File: src/rtl/event_apb_master_rr_pkg.sv
// Shared types and helpers for the event-to-APB write master.
// State encoding, default address map, per-channel address computation.
package event_apb_pkg;

    typedef enum logic [1:0] {
        IDLE,
        SETUP,
        ACCESS
    } apb_state_t;

    localparam logic [31:0] ADDR_BASE_DEF   = 32'h0000_ABC0;
    localparam logic [31:0] ADDR_STRIDE_DEF = 32'h0000_0004;

    // Wraps modulo 2^32; callers rely on that rather than on any range check.
    function automatic logic [31:0] ch_addr(input logic [31:0] base,
                                            input logic [31:0] stride,
                                            input logic [31:0] idx);
        return base + stride * idx;
    endfunction

endpackage

File: src/rtl/event_apb_master_rr_if.sv
// APB write port of the event master; master drives the request, slave returns ready.
// Signal names match the block's external APB pins.
interface event_apb_master_rr_if;

    logic        apb_psel_o;
    logic        apb_penable_o;
    logic [31:0] apb_paddr_o;
    logic        apb_pwrite_o;
    logic [31:0] apb_pwdata_o;
    logic        apb_pready_i;

    modport master (
        output apb_psel_o,
        output apb_penable_o,
        output apb_paddr_o,
        output apb_pwrite_o,
        output apb_pwdata_o,
        input  apb_pready_i
    );

    modport slave (
        input  apb_psel_o,
        input  apb_penable_o,
        input  apb_paddr_o,
        input  apb_pwrite_o,
        input  apb_pwdata_o,
        output apb_pready_i
    );

endinterface

File: src/rtl/event_apb_master_rr_arbiter.sv
// Round-robin arbiter: grants the first requester after the last granted index.
// Latency: combinational grant; last grant registered on advance.
// Backpressure: the grant is held until the caller asserts advance.
module rr_arbiter #(
    parameter  int N     = 3,
    localparam int IDX_W = (N > 1) ? $clog2(N) : 1
) (
    input  logic             clk,
    input  logic             reset,
    input  logic [N-1:0]     req,
    input  logic             advance,
    output logic [IDX_W-1:0] gnt_idx,
    output logic             gnt_valid
);

    logic [IDX_W-1:0] r_last;

    // Reset to the top index so channel 0 wins the first arbitration.
    always_ff @(posedge clk or posedge reset) begin
        if (reset) begin
            r_last <= IDX_W'(N - 1);
        end else if (advance && gnt_valid) begin
            r_last <= gnt_idx;
        end
    end

    // Two passes: indices above the last grant first, then wrap to the rest.
    always_comb begin
        gnt_idx   = '0;
        gnt_valid = 1'b0;
        for (int j = 0; j < N; j++) begin
            if (!gnt_valid && req[j] && (IDX_W'(j) > r_last)) begin
                gnt_valid = 1'b1;
                gnt_idx   = IDX_W'(j);
            end
        end
        for (int j = 0; j < N; j++) begin
            if (!gnt_valid && req[j] && (IDX_W'(j) <= r_last)) begin
                gnt_valid = 1'b1;
                gnt_idx   = IDX_W'(j);
            end
        end
    end

endmodule

File: src/rtl/event_apb_master_rr.sv
// Event-to-APB write master: per-channel saturating counters drained round-robin.
// Latency: event sampled at E0 -> psel at E1, penable at E2; 2-cycle minimum write.
// Backpressure: ACCESS holds while pready=0; counters keep accumulating meanwhile.
module event_apb_master_rr
    import event_apb_pkg::*;
#(
    parameter int          NUM_EVENTS  = 3,
    parameter int          CNT_W       = 4,
    parameter logic [31:0] ADDR_BASE   = ADDR_BASE_DEF,
    parameter logic [31:0] ADDR_STRIDE = ADDR_STRIDE_DEF
) (
    input  logic                  clk,
    input  logic                  reset,
    input  logic [NUM_EVENTS-1:0] event_i,
    output logic [NUM_EVENTS-1:0] ovf_o,
    event_apb_master_rr_if.master apb
);

    localparam int               IDX_W   = (NUM_EVENTS > 1) ? $clog2(NUM_EVENTS) : 1;
    localparam logic [CNT_W-1:0] CNT_MAX = '1;

    logic [CNT_W-1:0]      r_cnt [NUM_EVENTS];
    logic [NUM_EVENTS-1:0] r_ovf;
    logic [NUM_EVENTS-1:0] w_req;
    logic [IDX_W-1:0]      w_gnt_idx;
    logic                  w_gnt_valid;
    logic                  w_advance;
    logic [CNT_W-1:0]      w_gnt_cnt;

    apb_state_t  r_state;
    logic        r_psel;
    logic        r_penable;
    logic        r_pwrite;
    logic [31:0] r_paddr;
    logic [31:0] r_pwdata;

    always_comb begin
        w_req     = '0;
        w_gnt_cnt = '0;
        for (int k = 0; k < NUM_EVENTS; k++) begin
            w_req[k] = (r_cnt[k] != '0);
            if (w_gnt_idx == IDX_W'(k)) begin
                w_gnt_cnt = r_cnt[k];
            end
        end
    end

    // A new write may start from IDLE or on the completing ACCESS cycle.
    assign w_advance = w_gnt_valid &&
                       ((r_state == IDLE) || ((r_state == ACCESS) && apb.apb_pready_i));

    rr_arbiter #(.N(NUM_EVENTS)) u_arb (
        .clk       (clk),
        .reset     (reset),
        .req       (w_req),
        .advance   (w_advance),
        .gnt_idx   (w_gnt_idx),
        .gnt_valid (w_gnt_valid)
    );

    // Granted channel reloads with this cycle's event so it is not lost.
    always_ff @(posedge clk or posedge reset) begin
        if (reset) begin
            for (int k = 0; k < NUM_EVENTS; k++) begin
                r_cnt[k] <= '0;
            end
            r_ovf <= '0;
        end else begin
            for (int k = 0; k < NUM_EVENTS; k++) begin
                if (w_advance && (w_gnt_idx == IDX_W'(k))) begin
                    r_cnt[k] <= CNT_W'(event_i[k]);
                end else if (event_i[k]) begin
                    if (r_cnt[k] == CNT_MAX) begin
                        r_ovf[k] <= 1'b1;
                    end else begin
                        r_cnt[k] <= r_cnt[k] + CNT_W'(1);
                    end
                end
            end
        end
    end

    always_ff @(posedge clk or posedge reset) begin
        if (reset) begin
            r_state   <= IDLE;
            r_psel    <= 1'b0;
            r_penable <= 1'b0;
            r_pwrite  <= 1'b0;
            r_paddr   <= '0;
            r_pwdata  <= '0;
        end else if (w_advance) begin
            r_state   <= SETUP;
            r_psel    <= 1'b1;
            r_penable <= 1'b0;
            r_pwrite  <= 1'b1;
            r_paddr   <= ch_addr(ADDR_BASE, ADDR_STRIDE, 32'(w_gnt_idx));
            r_pwdata  <= 32'(w_gnt_cnt);
        end else begin
            case (r_state)
                SETUP: begin
                    r_state   <= ACCESS;
                    r_penable <= 1'b1;
                end
                ACCESS: begin
                    if (apb.apb_pready_i) begin
                        r_state   <= IDLE;
                        r_psel    <= 1'b0;
                        r_penable <= 1'b0;
                        r_pwrite  <= 1'b0;
                    end
                end
                default: begin
                    r_state <= IDLE;
                end
            endcase
        end
    end

    assign apb.apb_psel_o    = r_psel;
    assign apb.apb_penable_o = r_penable;
    assign apb.apb_pwrite_o  = r_pwrite;
    assign apb.apb_paddr_o   = r_paddr;
    assign apb.apb_pwdata_o  = r_pwdata;
    assign ovf_o             = r_ovf;

endmodule
File: src/flat_wrapper.sv
// flat-port wrapper written by rule: the top's interface ports become plain ports
module event_apb_master_rr_flat import event_apb_pkg::*;
#(
    parameter int          NUM_EVENTS  = 3,
    parameter int          CNT_W       = 4,
    parameter logic [31:0] ADDR_BASE   = ADDR_BASE_DEF,
    parameter logic [31:0] ADDR_STRIDE = ADDR_STRIDE_DEF
)
  (clk, reset, event_i, ovf_o, apb_apb_psel_o, apb_apb_penable_o, apb_apb_paddr_o, apb_apb_pwrite_o, apb_apb_pwdata_o, apb_apb_pready_i);
  event_apb_master_rr_if apb_i ();
  input  logic clk;
  input  logic reset;
  input  logic [NUM_EVENTS-1:0] event_i;
  output logic [NUM_EVENTS-1:0] ovf_o;
  output wire logic [$bits(apb_i.apb_psel_o)-1:0] apb_apb_psel_o;
  output wire logic [$bits(apb_i.apb_penable_o)-1:0] apb_apb_penable_o;
  output wire logic [$bits(apb_i.apb_paddr_o)-1:0] apb_apb_paddr_o;
  output wire logic [$bits(apb_i.apb_pwrite_o)-1:0] apb_apb_pwrite_o;
  output wire logic [$bits(apb_i.apb_pwdata_o)-1:0] apb_apb_pwdata_o;
  input wire logic [$bits(apb_i.apb_pready_i)-1:0] apb_apb_pready_i;
  assign apb_apb_psel_o = apb_i.apb_psel_o;
  assign apb_apb_penable_o = apb_i.apb_penable_o;
  assign apb_apb_paddr_o = apb_i.apb_paddr_o;
  assign apb_apb_pwrite_o = apb_i.apb_pwrite_o;
  assign apb_apb_pwdata_o = apb_i.apb_pwdata_o;
  assign apb_i.apb_pready_i = apb_apb_pready_i;
  event_apb_master_rr #(.NUM_EVENTS(NUM_EVENTS), .CNT_W(CNT_W), .ADDR_BASE(ADDR_BASE), .ADDR_STRIDE(ADDR_STRIDE)) u_core (.clk(clk), .reset(reset), .event_i(event_i), .ovf_o(ovf_o), .apb(apb_i));
endmodule
File: config.mk
export PLATFORM = ihp-sg13g2
export DESIGN_NAME = event_apb_master_rr_flat
export DESIGN_NICKNAME = d
export VERILOG_FILES = /design/src/rtl/event_apb_master_rr_pkg.sv /design/src/rtl/event_apb_master_rr_if.sv /design/src/rtl/event_apb_master_rr_arbiter.sv /design/src/rtl/event_apb_master_rr.sv /design/src/flat_wrapper.sv
export SDC_FILE = /design/constraint.sdc
export NUM_CORES = 1
export LEC_CHECK = 0
export BUFFER_PORTS_ARGS = -buffer_cell sg13g2_buf_2
export CAP_MARGIN = 20
export CORE_MARGIN = 18
export CORE_UTILIZATION = 49
export DETAILED_ROUTE_END_ITERATION = 8
export HOLD_SLACK_MARGIN = 0.05
export PLACE_DENSITY = 0.86
export SYNTH_ARGS = -nofsm -noshare
export SYNTH_HDL_FRONTEND = slang
export SYNTH_SLANG_ARGS = --single-unit
export TNS_END_PERCENT = 10
File: constraint.sdc
create_clock -name clk -period 1.5 [get_ports clk]
set_input_delay 0.075 -clock clk [delete_from_list [all_inputs] [get_ports clk]]
set_output_delay 0.075 -clock clk [all_outputs]
set_load 0.01 [all_outputs]
==> results of run 1 <==
==> flip-flops by register name, summed over array words and instances (netlist names) <==
register / flops
u_core.r_state: 2
u_core.apb.apb_penable_o: 1
u_core.r_cnt: 12
u_core.apb.apb_pwdata_o: 4
u_core.apb.apb_psel_o: 1
u_core.apb.apb_paddr_o: 2
u_core.ovf_o: 3
u_core.u_arb.r_last: 2
==> synthesized netlist by cell type <==
cell type  count
a221oi_1       3
nor2_1        10
nor4_2         3
mux2_1         4
a22oi_1        8
nor3_1         2
inv_1         15
buf_8          1
and2_1         2
and3_1         1
a21o_1         2
nand3b_1       1
nand2_1       10
nand2b_1       3
or2_1          3
nor2b_1        5
buf_1         61
buf_2          1
a21oi_1       15
tielo          1
nand3_1        8
dfrbpq_1      27
o21ai_1       13
and4_1         2
==> metal layers <==
| metal | global-route usage | vias to the layer above |
|---|---|---|
| Metal1 | - | 638 |
| Metal2 | 0.143 | 500 |
| Metal3 | 0.0928 | 16 |
| Metal4 | 0.00115 | 0 |
| Metal5 | 0 | - |
==> worst max path at each step <==
stage,start,slack (ns),end,depth (start not counted)
final,u_core.r_cnt[2]$_DFFE_PP0P_,0.29,u_core.apb.apb_penable_o$_DFFE_PP0P_,6
after CTS,u_core.r_cnt[6]$_DFFE_PP0P_,0.30,u_core.apb.apb_paddr_o[3]$_DFFE_PP0P_,5
after floorplan,u_core.r_cnt[1]$_DFFE_PP0P_,0.33,u_core.r_cnt[4]$_DFFE_PP0P_,6
after detailed placement,u_core.r_cnt[6]$_DFFE_PP0P_,0.29,u_core.ovf_o[2]$_DFFE_PP0P_,5
after global placement,u_core.r_cnt[6]$_DFFE_PP0P_,0.32,u_core.apb.apb_paddr_o[3]$_DFFE_PP0P_,5
after global routing,u_core.r_cnt[2]$_DFFE_PP0P_,0.16,u_core.ovf_o[1]$_DFFE_PP0P_,5
==> stage by stage <==
stage,hold slack (ns),utilization,std cells
final,0.0848,0.569,228
after global routing,0.0697,0.569,228
after CTS,0.0784,0.569,228
after detailed placement,0.275,0.555,222
after global placement,0.267,0.555,222
after floorplan,0.206,-,251
==> layout make-up <==
cell class	instances	area (um^2)	share of cell area
sequential	27	1320	0.427
multi-input combinational	95	956	0.308
tie	51	370	0.119
timing repair buffer	34	292	0.0942
inverter	15	81.6	0.0263
clock buffer	5	72.6	0.0234
clock inverter	1	5.44	0.00176
==> kinds of logic after synthesis <==
| family | after synthesis |
|---|---|
| and+or+nand+nor | 50 |
| AOI/OAI and AO/OA | 41 |
| other | 1 |
| muxes | 4 |
| buffers and inverters | 78 |
| DFF | 27 |
==> where the power goes <==
part	internal, mW	switching, mW
Combinational	0.338	0.460
Clock	0.125	0.142
Sequential	1.34	0.183
Total	1.80	0.785
==> results.json, run 1 <==
{
  "synthMuxAreaShare": 0.0255,
  "fin_ws_ns": 0.288,
  "holdPathStages": 2,
  "clk_pin_slew_ns": 0.05,
  "chipWidth_um": 112,
  "whs_endpoint": "u_core.r_cnt[0]$_DFFE_PP0P_",
  "drive_gt1_frac": 0.145,
  "viasPerCell": 5.06,
  "synth_comb_area_leader": "buffers and inverters",
  "period_needed_ns": 1.21,
  "power_mw": 2.59,
  "min_from": "event_i[2]",
  "synth.avg_cell_area_um2": 14.1,
  "grt_first_pass_wirelength_mm": 7.95,
  "fin_nets": 235,
  "core_um2": 5450,
  "cp_common_cell": "a21oi_1",
  "synthSimpleGateAreaFrac": 0.167,
  "cp-end-kind": "flop",
  "critPathArrivalTime_ns": 1.28,
  "dp_hpwl_mm": 4.33,
  "ys_seq_elements": 27,
  "antenna_cells": 0,
  "grtUsageTotal": 0.0576,
  "drc": 0,
  "ctsRootBufferMaster": "buf_4",
  "cp_slowest_cell": "nor4_2",
  "worstSetupPathType": "reg -> reg",
  "synth_compound_area_frac": 0.144,
  "yosysTopAreaCellShare": 0.465,
  "io_buffers": 24,
  "cp_num_buf_inv": 1,
  "first_global_vias": 1242,
  "insertion_delay_ns": 0.19,
  "cp.required_ns": 1.57,
  "ys_types": 24,
  "cts_resized": 0,
  "hold_path.class": "in -> reg",
  "path_cells": "nor4_2 > nand3_1 > nand2b_1 > buf_1 > a21oi_1 > a21oi_1",
  "layout_common_cells": "51 x tielo, 27 x dfrbpq_1, 25 x buf_2",
  "r2r_start": "u_core.r_cnt[2]$_DFFE_PP0P_",
  "reg2reg_to": "u_core.apb.apb_penable_o$_DFFE_PP0P_",
  "synth_top_area_cell": "dfrbpq_1",
  "ir_drop_mv": 10.2,
  "syn_area_um2": 2840,
  "placed_area_um2": 3020,
  "final_common_cell": "tielo",
  "p_leak_nw": 159,
  "grt_overflow_total": 0,
  "finalHoldViolCount": 0,
  "numClockSinks": 27,
  "taps": 0,
  "io_pins": 76,
  "powerDensity_nw_per_um2": 835,
  "grt_max_degree": 9,
  "slowest_delay_ns": 0.27,
  "setup_tns_ns": 0,
  "timing.final.crit_share": 0.808,
  "antenna_left": 0,
  "die-area_um2": 12600,
  "drt-wirelength-per-cell_um": 22.7,
  "setup_viol": 0,
  "ff2ff_path_depth": 6,
  "drv_slew": 0,
  "yosysWarnings": 1,
  "wl_metal4_um": 94,
  "max_slew.worst_pin.slew_ns": 0.256,
  "synth_xor_area_frac": 0,
  "final_area_um2": 3100,
  "drt_wl_total_mm": 5.17,
  "max_clock_freq_ghz": 0.825,
  "cts_tree": "done",
  "post-place-ws_ns": 0.292,
  "hold_buffers": 0,
  "status": "complete, no violations",
  "yosysSeqAreaShare": 0.465,
  "dr.pass1.iters": 4,
  "cts_max_path_buffers": 2,
  "path_max_fanout": 8,
  "wl_metal3_mm": 2.25,
  "routedLengthmetal2_mm": 2.82,
  "rows": 19,
  "relSlewSlack": 0.898,
  "critPathTopFamily": "simple AND/OR/NAND/NOR gates",
  "antenna_found_initial": 0,
  "start_util": 0.522,
  "cts_setup_buffers": 0,
  "gp_congestion": 0.558,
  "rsz0062_at_grt": "false",
  "routed.top_layer": "Metal4",
  "cts_made_buffers": 5,
  "h-tree-depth": 2,
  "synth_cells": 201,
  "fill_cells": 302,
  "die_h_um": 112,
  "fin_skew_ns": 0.00158,
  "area_growth_pct": 9.06,
  "synth_area_leaders": "dfrbpq_1 47%, buf_1 16%, a21oi_1 4.8%, o21ai_1 4.1%, a22oi_1 3.1%",
  "drv_fanout": 0,
  "drv_cap": 0,
  "num_vias": 1154,
  "reg2reg_slack_ns": 0.29,
  "start_kind": "flop",
  "detail_route.iter0.violations": 85
}
Note: power is estimated with default switching activity, not from simulation.
==> run 2: changes to the inputs <==
==> constraint.sdc (replaced) <==
create_clock -name clk -period 1.2 [get_ports clk]
set_input_delay 0.06 -clock clk [delete_from_list [all_inputs] [get_ports clk]]
set_output_delay 0.06 -clock clk [all_outputs]
set_load 0.01 [all_outputs]
==> run 2 against run 1 <==
Total power rose by 30%. Wire length rose by 2.4%. Clock skew rose by 0.0020 ns. Worst setup slack got worse by 0.27 ns.
==> results.json, run 2 (synthesized netlist as in run 1, its figures left out) <==
{
  "start_kind": "flop",
  "num_vias": 1196,
  "dp_hpwl_mm": 4.35,
  "grt_overflow_total": 0,
  "placed_area_um2": 3110,
  "powerDensity_nw_per_um2": 1040,
  "rsz0062_at_grt": "true",
  "fin_skew_ns": 0.00359,
  "chipWidth_um": 112,
  "detail_route.iter0.violations": 92,
  "post-place-ws_ns": 0.0442,
  "die-area_um2": 12600,
  "fin_ws_ns": 0.0189,
  "drv_cap": 0,
  "clk_pin_slew_ns": 0.05,
  "status": "complete, no violations",
  "hold_path.class": "in -> reg",
  "final_area_um2": 3220,
  "cts_max_path_buffers": 2,
  "power.switching_mw": 1.02,
  "antenna_found_initial": 0,
  "clockPowerShare": 0.098,
  "h-tree-depth": 2,
  "ctsRootBufferMaster": "buf_4",
  "largest_register_ff_count": 12,
  "io_pins": 76,
  "cts_made_buffers": 5,
  "regArea_um2": 1320,
  "dr.pass1.iters": 4,
  "insertion_delay_ns": 0.20,
  "drc": 0,
  "drv_fanout": 0,
  "grtUsageTotal": 0.0593,
  "worstSetupPathType": "reg -> reg",
  "regMostFlops": "u_core.r_cnt",
  "hold_buffers": 0,
  "relSlewSlack": 0.907,
  "numClockSinks": 27,
  "cp.required_ns": 1.28,
  "drt_wl_total_mm": 5.29,
  "pwr-share-seq": 0.542,
  "fin_util": 0.590,
  "setup_viol": 0,
  "critPathArrivalTime_ns": 1.26,
  "antenna_cells": 0,
  "p_int_mw": 2.33,
  "fill_cells": 299,
  "gp_congestion": 0.558,
  "multi_input_comb_area_um2": 962,
  "p_sw_frac": 0.305,
  "drive_gt1_frac": 0.157,
  "grt_max_degree": 9,
  "rows": 19,
  "power_frac_comb": 0.360,
  "start_util": 0.522,
  "cts_tree": "done",
  "grt_first_pass_wirelength_mm": 8.10,
  "fin_hold_ws_ns": 0.0692,
  "layout_common_cells": "51 x tielo, 28 x buf_2, 26 x dfrbpq_1",
  "max_clock_freq_ghz": 0.847,
  "ir_drop_mv": 12.2,
  "core_um2": 5450,
  "io_buffers": 24,
  "die_h_um": 112,
  "drt-wirelength-per-cell_um": 21.9,
  "power_mw": 3.35,
  "p_leak_nw": 152,
  "first_global_vias": 1281,
  "path_max_fanout": 3,
  "fin_nets": 249,
  "period_needed_ns": 1.18,
  "finalHoldViolCount": 0,
  "drv_slew": 0,
  "final_common_cell": "tielo",
  "viasPerCell": 4.94,
  "area_growth_pct": 13.1,
  "max_slew.worst_pin.slew_ns": 0.233,
  "antenna_left": 0,
  "cp-end-kind": "flop",
  "timing.final.crit_share": 0.984,
  "taps": 0
}
-- run 2: cell types whose count changed in the layout (fill, tap and decap cells not counted) --
| cell | before | now |
|---|---|---|
| nand2b_2 | 0 | 1 |
| dfrbpq_2 | 0 | 1 |
| buf_2 | 25 | 28 |
| nand2b_1 | 3 | 2 |
| dfrbpq_1 | 27 | 26 |
| buf_1 | 9 | 20 |
-- run 2: cell type report --
cell class                      count  area share
Clock inverter                      1     0.00169
Sequential cell                    27       0.412
Clock buffer                        5      0.0226
Tie cell                           51       0.115
Timing Repair Buffer               48       0.124
Multi-Input combinational cell     95       0.299
Inverter                           15      0.0254
-- run 2: what timing repair did --
item                       in CTS  in global routing
setup buffers                   0                  2
resized for setup               0                  4
setup endpoints to repair       0                 12
-- run 2: worst max-delay path, stage by stage (launching register included) --
cell and delay, ns:
dfrbpq_2 0.19, nor4_2 0.20, buf_2 0.14, o21ai_1 0.06, a221oi_1 0.24, nor2b_1 0.09, mux2_1 0.14
-- run 2: worst paths after layout --
path,startpoint,cells past startpoint,slack [ns],end
worst max register to register,u_core.r_cnt[7]$_DFFE_PP0P_,6,0.02,u_core.r_cnt[8]$_DFFE_PP0P_
max in group asynchronous,reset,3,0.70,u_core.apb.apb_pwdata_o[0]$_DFFE_PP0P_
worst min-delay path,event_i[1],2,0.07,u_core.r_cnt[4]$_DFFE_PP0P_
worst max-delay path,u_core.r_cnt[7]$_DFFE_PP0P_,6,0.02,u_core.r_cnt[8]$_DFFE_PP0P_
worst min register to register,u_core.ovf_o[0]$_DFFE_PP0P_,2,0.28,u_core.ovf_o[0]$_DFFE_PP0P_
min in group asynchronous,reset,2,0.21,u_core.ovf_o[1]$_DFFE_PP0P_
-- run 2: power by group through the flow --
stage,Combinational (mW),Sequential [mW],Clock [mW]
6_report,1.21,1.82,0.330
5_1_grt,1.36,1.85,0.381
4_1_cts,1.16,1.82,0.338
3_5_place_dp,1.15,1.83,0
3_3_place_gp,1.12,1.82,0
2_1_floorplan,0.769,1.88,0
-- run 2: per-stage QoR --
stage	TNS, ns	instances
6_report	0	242
5_1_grt	-0.0650	242
3_5_place_dp	0	234
3_3_place_gp	0	234
4_1_cts	0	240
2_1_floorplan	0	251
-- run 2: per-layer routing --
metal,wire length [um],share of wire,vias to the layer above,global-route usage
Metal1,-,-,674,-
Metal4,117,0.022,0,0.00307
Metal5,0,0,-,0
Metal2,2900,0.55,495,0.148
Metal3,2270,0.43,27,0.0933
==> run 3: changes to the inputs <==
==> constraint.sdc (replaced) <==
create_clock -name clk -period 1.3 [get_ports clk]
set_input_delay 0.065 -clock clk [delete_from_list [all_inputs] [get_ports clk]]
set_output_delay 0.065 -clock clk [all_outputs]
set_load 0.01 [all_outputs]
==> run 3 against run 2 <==
Non-clock buffer count decreased by 9. Cell area decreased by 2.4%. Sequential power decreased by 5%. Register-to-register slack improved by 0.11 ns. Cell count decreased by 3.7%. Via count increased by 0.67%. Highest routed layer unchanged. Critical path type unchanged. Total power decreased by 9.4%. Critical path depth unchanged. Global-route usage about the same. Die area unchanged. Combinational power decreased by 18%.
==> results.json, run 3 (synthesized netlist as in run 1, its figures left out) <==
{
  "status": "complete, no violations",
  "regArea_um2": 1320,
  "cp-end-kind": "flop",
  "pwr-share-seq": 0.567,
  "die-area_um2": 12600,
  "first_global_vias": 1250,
  "grt_first_pass_wirelength_mm": 8.16,
  "grt_max_degree": 9,
  "multi_input_comb_area_um2": 956,
  "area_growth_pct": 10.4,
  "drt_wl_total_mm": 5.35,
  "timing.final.crit_share": 0.898,
  "slowest_delay_ns": 0.25,
  "cts_tree": "done",
  "drc": 0,
  "io_pins": 76,
  "hold_buffers": 0,
  "cp_slowest_cell": "dfrbpq_1",
  "num_vias": 1204,
  "taps": 0,
  "antenna_found_initial": 0,
  "antenna_left": 0,
  "cp.required_ns": 1.38,
  "cts_max_path_buffers": 2,
  "dr.pass1.iters": 4,
  "max_slew.worst_pin.slew_ns": 0.258,
  "regMostFlops": "u_core.r_cnt",
  "power_frac_comb": 0.329,
  "place_inst": 227,
  "setup_viol": 0,
  "io_buffers": 24,
  "ctsRootBufferMaster": "buf_4",
  "numClockSinks": 27,
  "relSlewSlack": 0.897,
  "dp_hpwl_mm": 4.33,
  "drive_gt1_frac": 0.146,
  "core_um2": 5450,
  "grt_overflow_total": 0,
  "die_h_um": 112,
  "layout_common_cells": "51 x tielo, 27 x dfrbpq_1, 26 x buf_2",
  "drv_slew": 0,
  "critPathArrivalTime_ns": 1.24,
  "fill_cells": 282,
  "ir_drop_mv": 9.33,
  "chipWidth_um": 112,
  "finalHoldViolCount": 0,
  "setup_tns_ns": 0,
  "grtUsageTotal": 0.0595,
  "power.switching_mw": 0.935,
  "gp_congestion": 0.558,
  "reg2reg_slack_ns": 0.13,
  "cts_made_buffers": 5,
  "start_util": 0.522,
  "powerDensity_nw_per_um2": 967,
  "largest_register_ff_count": 12,
  "detail_route.iter0.violations": 78,
  "rows": 19,
  "max_clock_freq_ghz": 0.857,
  "clockPowerShare": 0.105,
  "viasPerCell": 5.17,
  "cts_setup_buffers": 0,
  "insertion_delay_ns": 0.20,
  "p_int_mw": 2.10,
  "stdcell_count": 233,
  "drv_fanout": 0,
  "hold_path.class": "in -> reg",
  "p_sw_frac": 0.308,
  "p_leak_nw": 161,
  "path_max_fanout": 8,
  "antenna_cells": 0,
  "period_needed_ns": 1.17,
  "rsz0062_at_grt": "false",
  "drt-wirelength-per-cell_um": 22.9,
  "start_kind": "flop",
  "drv_cap": 0,
  "fin_nets": 240,
  "h-tree-depth": 2,
  "cts_resized": 0,
  "path_cells": "nor4_2 > nand3_1 > nand2b_1 > buf_1 > a21oi_1 > a22oi_1",
  "fin_skew_ns": 0.00376,
  "worstSetupPathType": "reg -> reg",
  "final_common_cell": "tielo",
  "clk_pin_slew_ns": 0.05
}
[run 3: cell count changes in the layout (fill, tap and decap cells not counted), sizes merged]
cell	before	now
buf	53	44
[run 3: path summary, 6_finish.rpt]
kind / startpoint / end / cells after the start
worst max-delay path: u_core.r_cnt[10]$_DFFE_PP0P_ / u_core.apb.apb_pwdata_o[3]$_DFFE_PP0P_ / 6
worst min-delay path: event_i[1] / u_core.r_cnt[4]$_DFFE_PP0P_ / 2
worst max register to register: u_core.r_cnt[10]$_DFFE_PP0P_ / u_core.apb.apb_pwdata_o[3]$_DFFE_PP0P_ / 6
worst min register to register: u_core.ovf_o[0]$_DFFE_PP0P_ / u_core.ovf_o[0]$_DFFE_PP0P_ / 2
max in group asynchronous: reset / u_core.apb.apb_paddr_o[13]$_DFFE_PP0P_ / 3
min in group asynchronous: reset / u_core.ovf_o[1]$_DFFE_PP0P_ / 2
[run 3: power groups by stage]
stage	clock network (mW)	registers [mW]	logic [mW]
after floorplan	0	1.73	0.710
after global placement	0	1.72	0.946
after detailed placement	0	1.74	0.981
after CTS	0.323	1.72	0.985
after global routing	0.357	1.76	1.13
final	0.317	1.72	0.998
[run 3: metrics by stage]
step	util	setup slack (ns)	power (mW)	area [um^2]	hold WS (ns)
floorplan	-	0.134	2.44	3210	0.196
global placement	0.562	0.190	2.67	3060	0.270
detailed placement	0.562	0.125	2.72	3060	0.271
CTS	0.576	0.118	3.03	3140	0.0658
global route	0.576	0.0122	3.24	3140	0.0511
finish	0.576	0.133	3.04	3140	0.0693
[run 3: worst max-delay path, delay by kind of cell, from the launching register on]
kind                   cells  cell delay (ns)
AND/OR/NAND/NOR            3             0.48
AO/OA/AOI/OAI              2             0.15
flip-flops                 1             0.25
buffers and inverters      1             0.16
[run 3: routing by layer]
layer	wire (um)	track usage	up-vias
Metal1	-	-	650
Metal3	2320	0.0907	41
Metal2	2860	0.155	513
Metal5	0	0	-
Metal4	170	0	0
[run 3: cell type report]
| cell class | count | share of cell area |
|---|---|---|
| Sequential cell | 27 | 0.421 |
| Multi-Input combinational cell | 95 | 0.305 |
| Tie cell | 51 | 0.118 |
| Timing Repair Buffer | 39 | 0.105 |
| Inverter | 15 | 0.0260 |
| Clock buffer | 5 | 0.0231 |
| Clock inverter | 1 | 0.00173 |
